$ cat src/rtl/regfile_sb.sv
// Multi-port integer register file with a pending-write scoreboard for RAW stall detection.
// Optional same-cycle write-to-read forwarding is enabled by defining RF_BYPASS_EN.
module regfile_sb #(
    parameter int XLEN  = 32,
    parameter int NREGS = 32,
    parameter int NRD   = 2,
    parameter int NWR   = 2,
    parameter int AW    = $clog2(NREGS)
) (
    input  logic                clk,
    input  logic                reset,
    input  logic [NRD*AW-1:0]   raddr,
    output logic [NRD*XLEN-1:0] rdata,
    output logic [NRD-1:0]      rbusy,
    input  logic [NWR-1:0]      wen,
    input  logic [NWR*AW-1:0]   waddr,
    input  logic [NWR*XLEN-1:0] wdata,
    input  logic                issue_valid,
    input  logic [AW-1:0]       issue_rd,
    output logic                any_busy
);

    logic [XLEN-1:0]  r_regs [NREGS];
    logic [NREGS-1:0] r_busy;

    logic [NREGS-1:0] w_wr_en;
    logic [XLEN-1:0]  w_wr_data [NREGS];
    logic [NREGS-1:0] w_set;
    logic [AW-1:0]    w_ra [NRD];

    // Per-register write resolution; port 0 is scanned last so it overrides older stages.
    always_comb begin
        w_wr_en = '0;
        w_set   = '0;
        for (int r = 0; r < NREGS; r++) begin
            w_wr_data[r] = '0;
        end
        for (int r = 1; r < NREGS; r++) begin
            for (int p = NWR - 1; p >= 0; p--) begin
                if (wen[p] && (waddr[p*AW +: AW] == AW'(r))) begin
                    w_wr_en[r]   = 1'b1;
                    w_wr_data[r] = wdata[p*XLEN +: XLEN];
                end
            end
            w_set[r] = issue_valid && (issue_rd == AW'(r));
        end
    end

    // Entry 0 never sees an enable or a set, so it stays at its reset value of zero.
    always_ff @(posedge clk or posedge reset) begin
        if (reset) begin
            for (int r = 0; r < NREGS; r++) begin
                r_regs[r] <= '0;
            end
            r_busy <= '0;
        end else begin
            for (int r = 0; r < NREGS; r++) begin
                if (w_wr_en[r]) begin
                    r_regs[r] <= w_wr_data[r];
                end
                r_busy[r] <= w_set[r] | (r_busy[r] & ~w_wr_en[r]);
            end
        end
    end

    always_comb begin
        rdata = '0;
        rbusy = '0;
        for (int i = 0; i < NRD; i++) begin
            w_ra[i] = raddr[i*AW +: AW];
            if (w_ra[i] != '0) begin
                rdata[i*XLEN +: XLEN] = r_regs[w_ra[i]];
                rbusy[i]              = r_busy[w_ra[i]];
`ifdef RF_BYPASS_EN
                // A retiring write satisfies the reader unless a newer producer issues now.
                if (w_wr_en[w_ra[i]]) begin
                    rdata[i*XLEN +: XLEN] = w_wr_data[w_ra[i]];
                    if (!w_set[w_ra[i]]) begin
                        rbusy[i] = 1'b0;
                    end
                end
`endif
            end
        end
    end

    assign any_busy = |r_busy;

endmodule

$ cat config.mk
export PLATFORM = ihp-sg13g2
export DESIGN_NAME = regfile_sb
export DESIGN_NICKNAME = d
export VERILOG_FILES = /design/src/rtl/regfile_sb.sv
export SDC_FILE = /design/constraint.sdc
export NUM_CORES = 2
export LEC_CHECK = 0
export ABC_AREA = 1
export BUFFER_PORTS_ARGS = -buffer_cell sg13g2_buf_2
export CORE_ASPECT_RATIO = 1.25
export CORE_MARGIN = 35
export CORE_UTILIZATION = 50
export DETAILED_ROUTE_END_ITERATION = 10
export PLACE_DENSITY = 0.67
export RECOVER_POWER = 25
export SETUP_SLACK_MARGIN = 0.2
export SLEW_MARGIN = 25
export SYNTH_ARGS = -nofsm -noshare
export SYNTH_HDL_FRONTEND = slang
export SYNTH_SLANG_ARGS = --single-unit
$ cat constraint.sdc
create_clock -name clk -period 27.3 [get_ports clk]
set_input_delay 5.46 -clock clk [delete_from_list [all_inputs] [get_ports clk]]
set_output_delay 5.46 -clock clk [all_outputs]
set_load 0.05 [all_outputs]
==> results.txt <==
The flow ran to the end, but the final reports show violations. The final reports fail on max-fanout violations. The slack of the worst reg-to-reg path was 26.72 ns; the multi-input gate area in the final layout was 0.0575 mm².

The most used flip-flop cell after synthesis is sg13g2_dfrbpq_1. The first TritonRoute pass finished after 6 iterations. The layer with the highest usage was Metal2.

The area added between synthesis and finish is 3.36%. In this run the cell area measured after placement is 0.125 mm². The tools report the overflow left after global routing as 0. The logs give 1 for the number of warning messages in the yosys log and 161 for the number of I/O pins. The largest net degree at the start of global routing came out at 17. For the post-synthesis instance total, the log shows 9,688. Based on the critical path, the design can be clocked at up to 0.0703 GHz.

After synthesis, the netlist uses 30 different library cells. The longest clock path from root to sink contains 4 buffers. Setup total negative slack on the finished layout was measured at 0 ns. Max-cap violations in this run came to 0.

Setup repair after global routing left no endpoint under its margin. Routing usage on Metal4: 5.75%. Startpoint class of the critical path: an input pin.

Once the floorplan was initialized, standard cells occupied 50.4% of the core. The total routing resource utilization after global routing is 18.6%. For the count of unresolved DRC violations after routing, the log shows 0. Summing over every cut layer, the via total after detailed routing is 82,899. The post-synthesis compound-gate area fraction was 24.4%; the area share of xor/xnor cells in the synthesized design was 0%. For the number of endpoints failing setup at the final stage, the log shows 0. The mapped netlist covers 0.129 mm². In this run the core area contains 149 standard-cell rows. Dividing the detail-routed wire length by the instance count gives 48.5 µm. Post-CTS timing repair inserted 0 buffers for setup. The total half-perimeter wirelength after legalization and detailed placement is 393,000 µm.

STA classifies the critical path endpoint as a primary output. For the total non-filler cell area in the finished layout, the log shows 0.133 mm². The clock period could shrink to 14.22 ns. The worst setup path is of the input pin to primary output kind. First-pass GRT wire length: 679,000 µm. The type of the worst min-delay path was register to register.

The number of DRC markers in iteration 0 is 11,707, and the number of nets still failing antenna checks after routing is 0. For the number of filler instances in the final layout, the log shows 15,149. The die is 638 µm tall.

For this design the ratio of total power to cell area is 37.6 mW/mm². The logs give 10 for the initial antenna violation count and 72,745 for the number of global-route vias before repair. The tools report the data arrival time of the critical path as 8.76 ns.

For this design, the slowest cell found on the critical path is sg13g2_nor2_1. The required time of the worst setup path is 21.84 ns, and the Metal3 layer usage reported by global route is 29.9%. The logs give 44.6% for the remaining max-slew budget at the tightest pin and 0.255 mm² for the core footprint. Of the available clock period, the critical path in the final layout requires 52.1%. The synthesized netlist devotes 20.2% of its cell area to simple gates. The final setup skew was 0 ns; the synthesis-stage register bit count was 1,023. Global routing consumed, on the Metal2 layer, 39.4% of the routing resources. The die covers 0.334 mm².

In this run the biggest area consumer among cell types represents 38.9% of the synthesized area. The number of buffers added on ports was 160; the number of H-tree branching levels was 5. The layout net count is 10,488. The number of sinks on the clock net was 1,023; the CTS clock-pin slew for the worst setup and hold paths was 0.02 ns.

At the end of routability-driven placement, the weighted congestion stood at 0.640. The combined flip-flop and latch cell area was 0.0501 mm². The tree is rooted in a sg13g2_buf_16. The TritonCTS buffer count was 177. By area the synthesized netlist is led by sg13g2_dfrbpq_1 39%, sg13g2_o21ai_1 14%, sg13g2_nand2_1 10%. The mux contribution to synthesized area is 0%.

TritonCTS built the clock tree. VDD sags by at most 2980 µV. The logs give 38.9% for the sequential-to-total area share from yosys stat and 8.27 µW for the leakage power total. The final-report hold violation count came out at 0. The width of the die was 524 µm; the via-per-instance ratio was 7.97.

Counting instances in the post-synthesis netlist gives the leading cell types as 1,965 x sg13g2_o21ai_1, 1,861 x sg13g2_nand2_1, 1,023 x sg13g2_dfrbpq_1. The run gives 0.44 ns as the latest clock arrival within the worst-skew pair. The number of slew-limit violations in the final report was 0. The max-fanout violation count is 1, and the actual transition at the worst max-transition pin is 1.39 ns.

The synthesized design spends more area on one cell type than any other, namely sg13g2_dfrbpq_1. By area, the combinational part of the netlist is dominated by compound AO/OA/AOI/OAI gates. The largest single stage delay on the critical path is 0.49 ns. For the count of hold-fix buffers inserted at cts, the log shows 0. The most frequent cell after synthesis is sg13g2_o21ai_1. When the netlist entered floorplanning its net count stood at 9,782. Across the placement rows, the number of tap cells is 0.

The cell repeated most along the worst path is sg13g2_buf_1. In this run, post-CTS repair resized a total of 0 instances. The final wirelength is 504,000 µm. The average instance area after synthesis was 13.3 µm²; the fraction of layout instances using a drive strength above 1 was 4.51%. The signal on the critical path passes through buf_2 > buf_1 > buf_1 > nor2_1 > inv_2 > buf_1 > buf_1 > nor2_1 > a22oi_1 > nand3_1 > nand3_1 > nand2_1 > buf_2. The highest fanout seen on the critical path came out at 8. The completed layout was analyzed and its total power is 5010 µW.
[path summary, 6_finish.rpt]
check | startpoint | end | depth (start not counted)
worst max-delay path | raddr[1] | rdata[24] | 13
worst min-delay path | r_regs[404] | r_regs[404] | 2
worst max register to register | r_regs[274] | r_regs[274] | 2
worst min register to register | r_regs[404] | r_regs[404] | 2
max in group asynchronous | reset | r_regs[548] | 12
min in group asynchronous | reset | r_regs[314] | 2
[state kept, by name, summed over array words and instances (netlist names)]
register / count
r_busy: 31
r_regs: 992
[placed cells by master, fill, tap and decap left out, drive strengths merged]
cell type,n
nor3,192
a221oi,4
nand2b,71
buf,1777
nor2b,37
nand3,677
inv,967
a22oi,624
antennanp,7
nor4,4
dfrbpq,1023
nand3b,3
o21ai,1965
nand2,1875
a21oi,752
and2,2
nand4,6
nor2,414
[logic make-up after synthesis]
family	count (synthesis)
buffers and inverters	2039
flip-flops	1023
AND/OR/NAND/NOR	3281
AO/OA/AOI/OAI	3345
[power breakdown]
group	switching, µW	internal, µW	total, µW
logic	572	271	845
registers	175	2530	2700
clock network	515	945	1470
[per-stage QoR]
step	std cells	hold WS [ns]	setup slack, ns	util [%]
6_report	10400	0.301	13.08	52.1
3_3_place_gp	10215	0.295	13.23	49.0
3_5_place_dp	10215	0.301	13.20	49.0
5_1_grt	10399	0.327	12.92	52.1
2_1_floorplan	9688	0.267	4.51	-
4_1_cts	10393	0.308	13.20	52.2
[final cells by class]
| class | count | area share [%] |
|---|---|---|
| flip-flops and latches | 1023 | 37.6 |
| repair buffers | 1600 | 8.93 |
| clock buffers | 177 | 6.03 |
| multi-input cells | 6626 | 43.1 |
| diodes | 7 | 0.0286 |
| inverters | 966 | 4.23 |
| clock inverters | 1 | 0.00409 |
[worst max-delay path: cells and delay by family]
family	cells	cell delay, ns
simple gates	5	1.28
compound gates	1	0.08
buf+inv	7	1.92
[metal layers]
metal / share of wire, % / wire [µm] / vias to the layer above
Metal3: 44 / 220000 / 8710
Metal1: - / - / 34663
Metal2: 36 / 180000 / 38751
Metal5: 2.2 / 11100 / -
Metal4: 19 / 93400 / 775
Power figures use the tool's default switching activity.
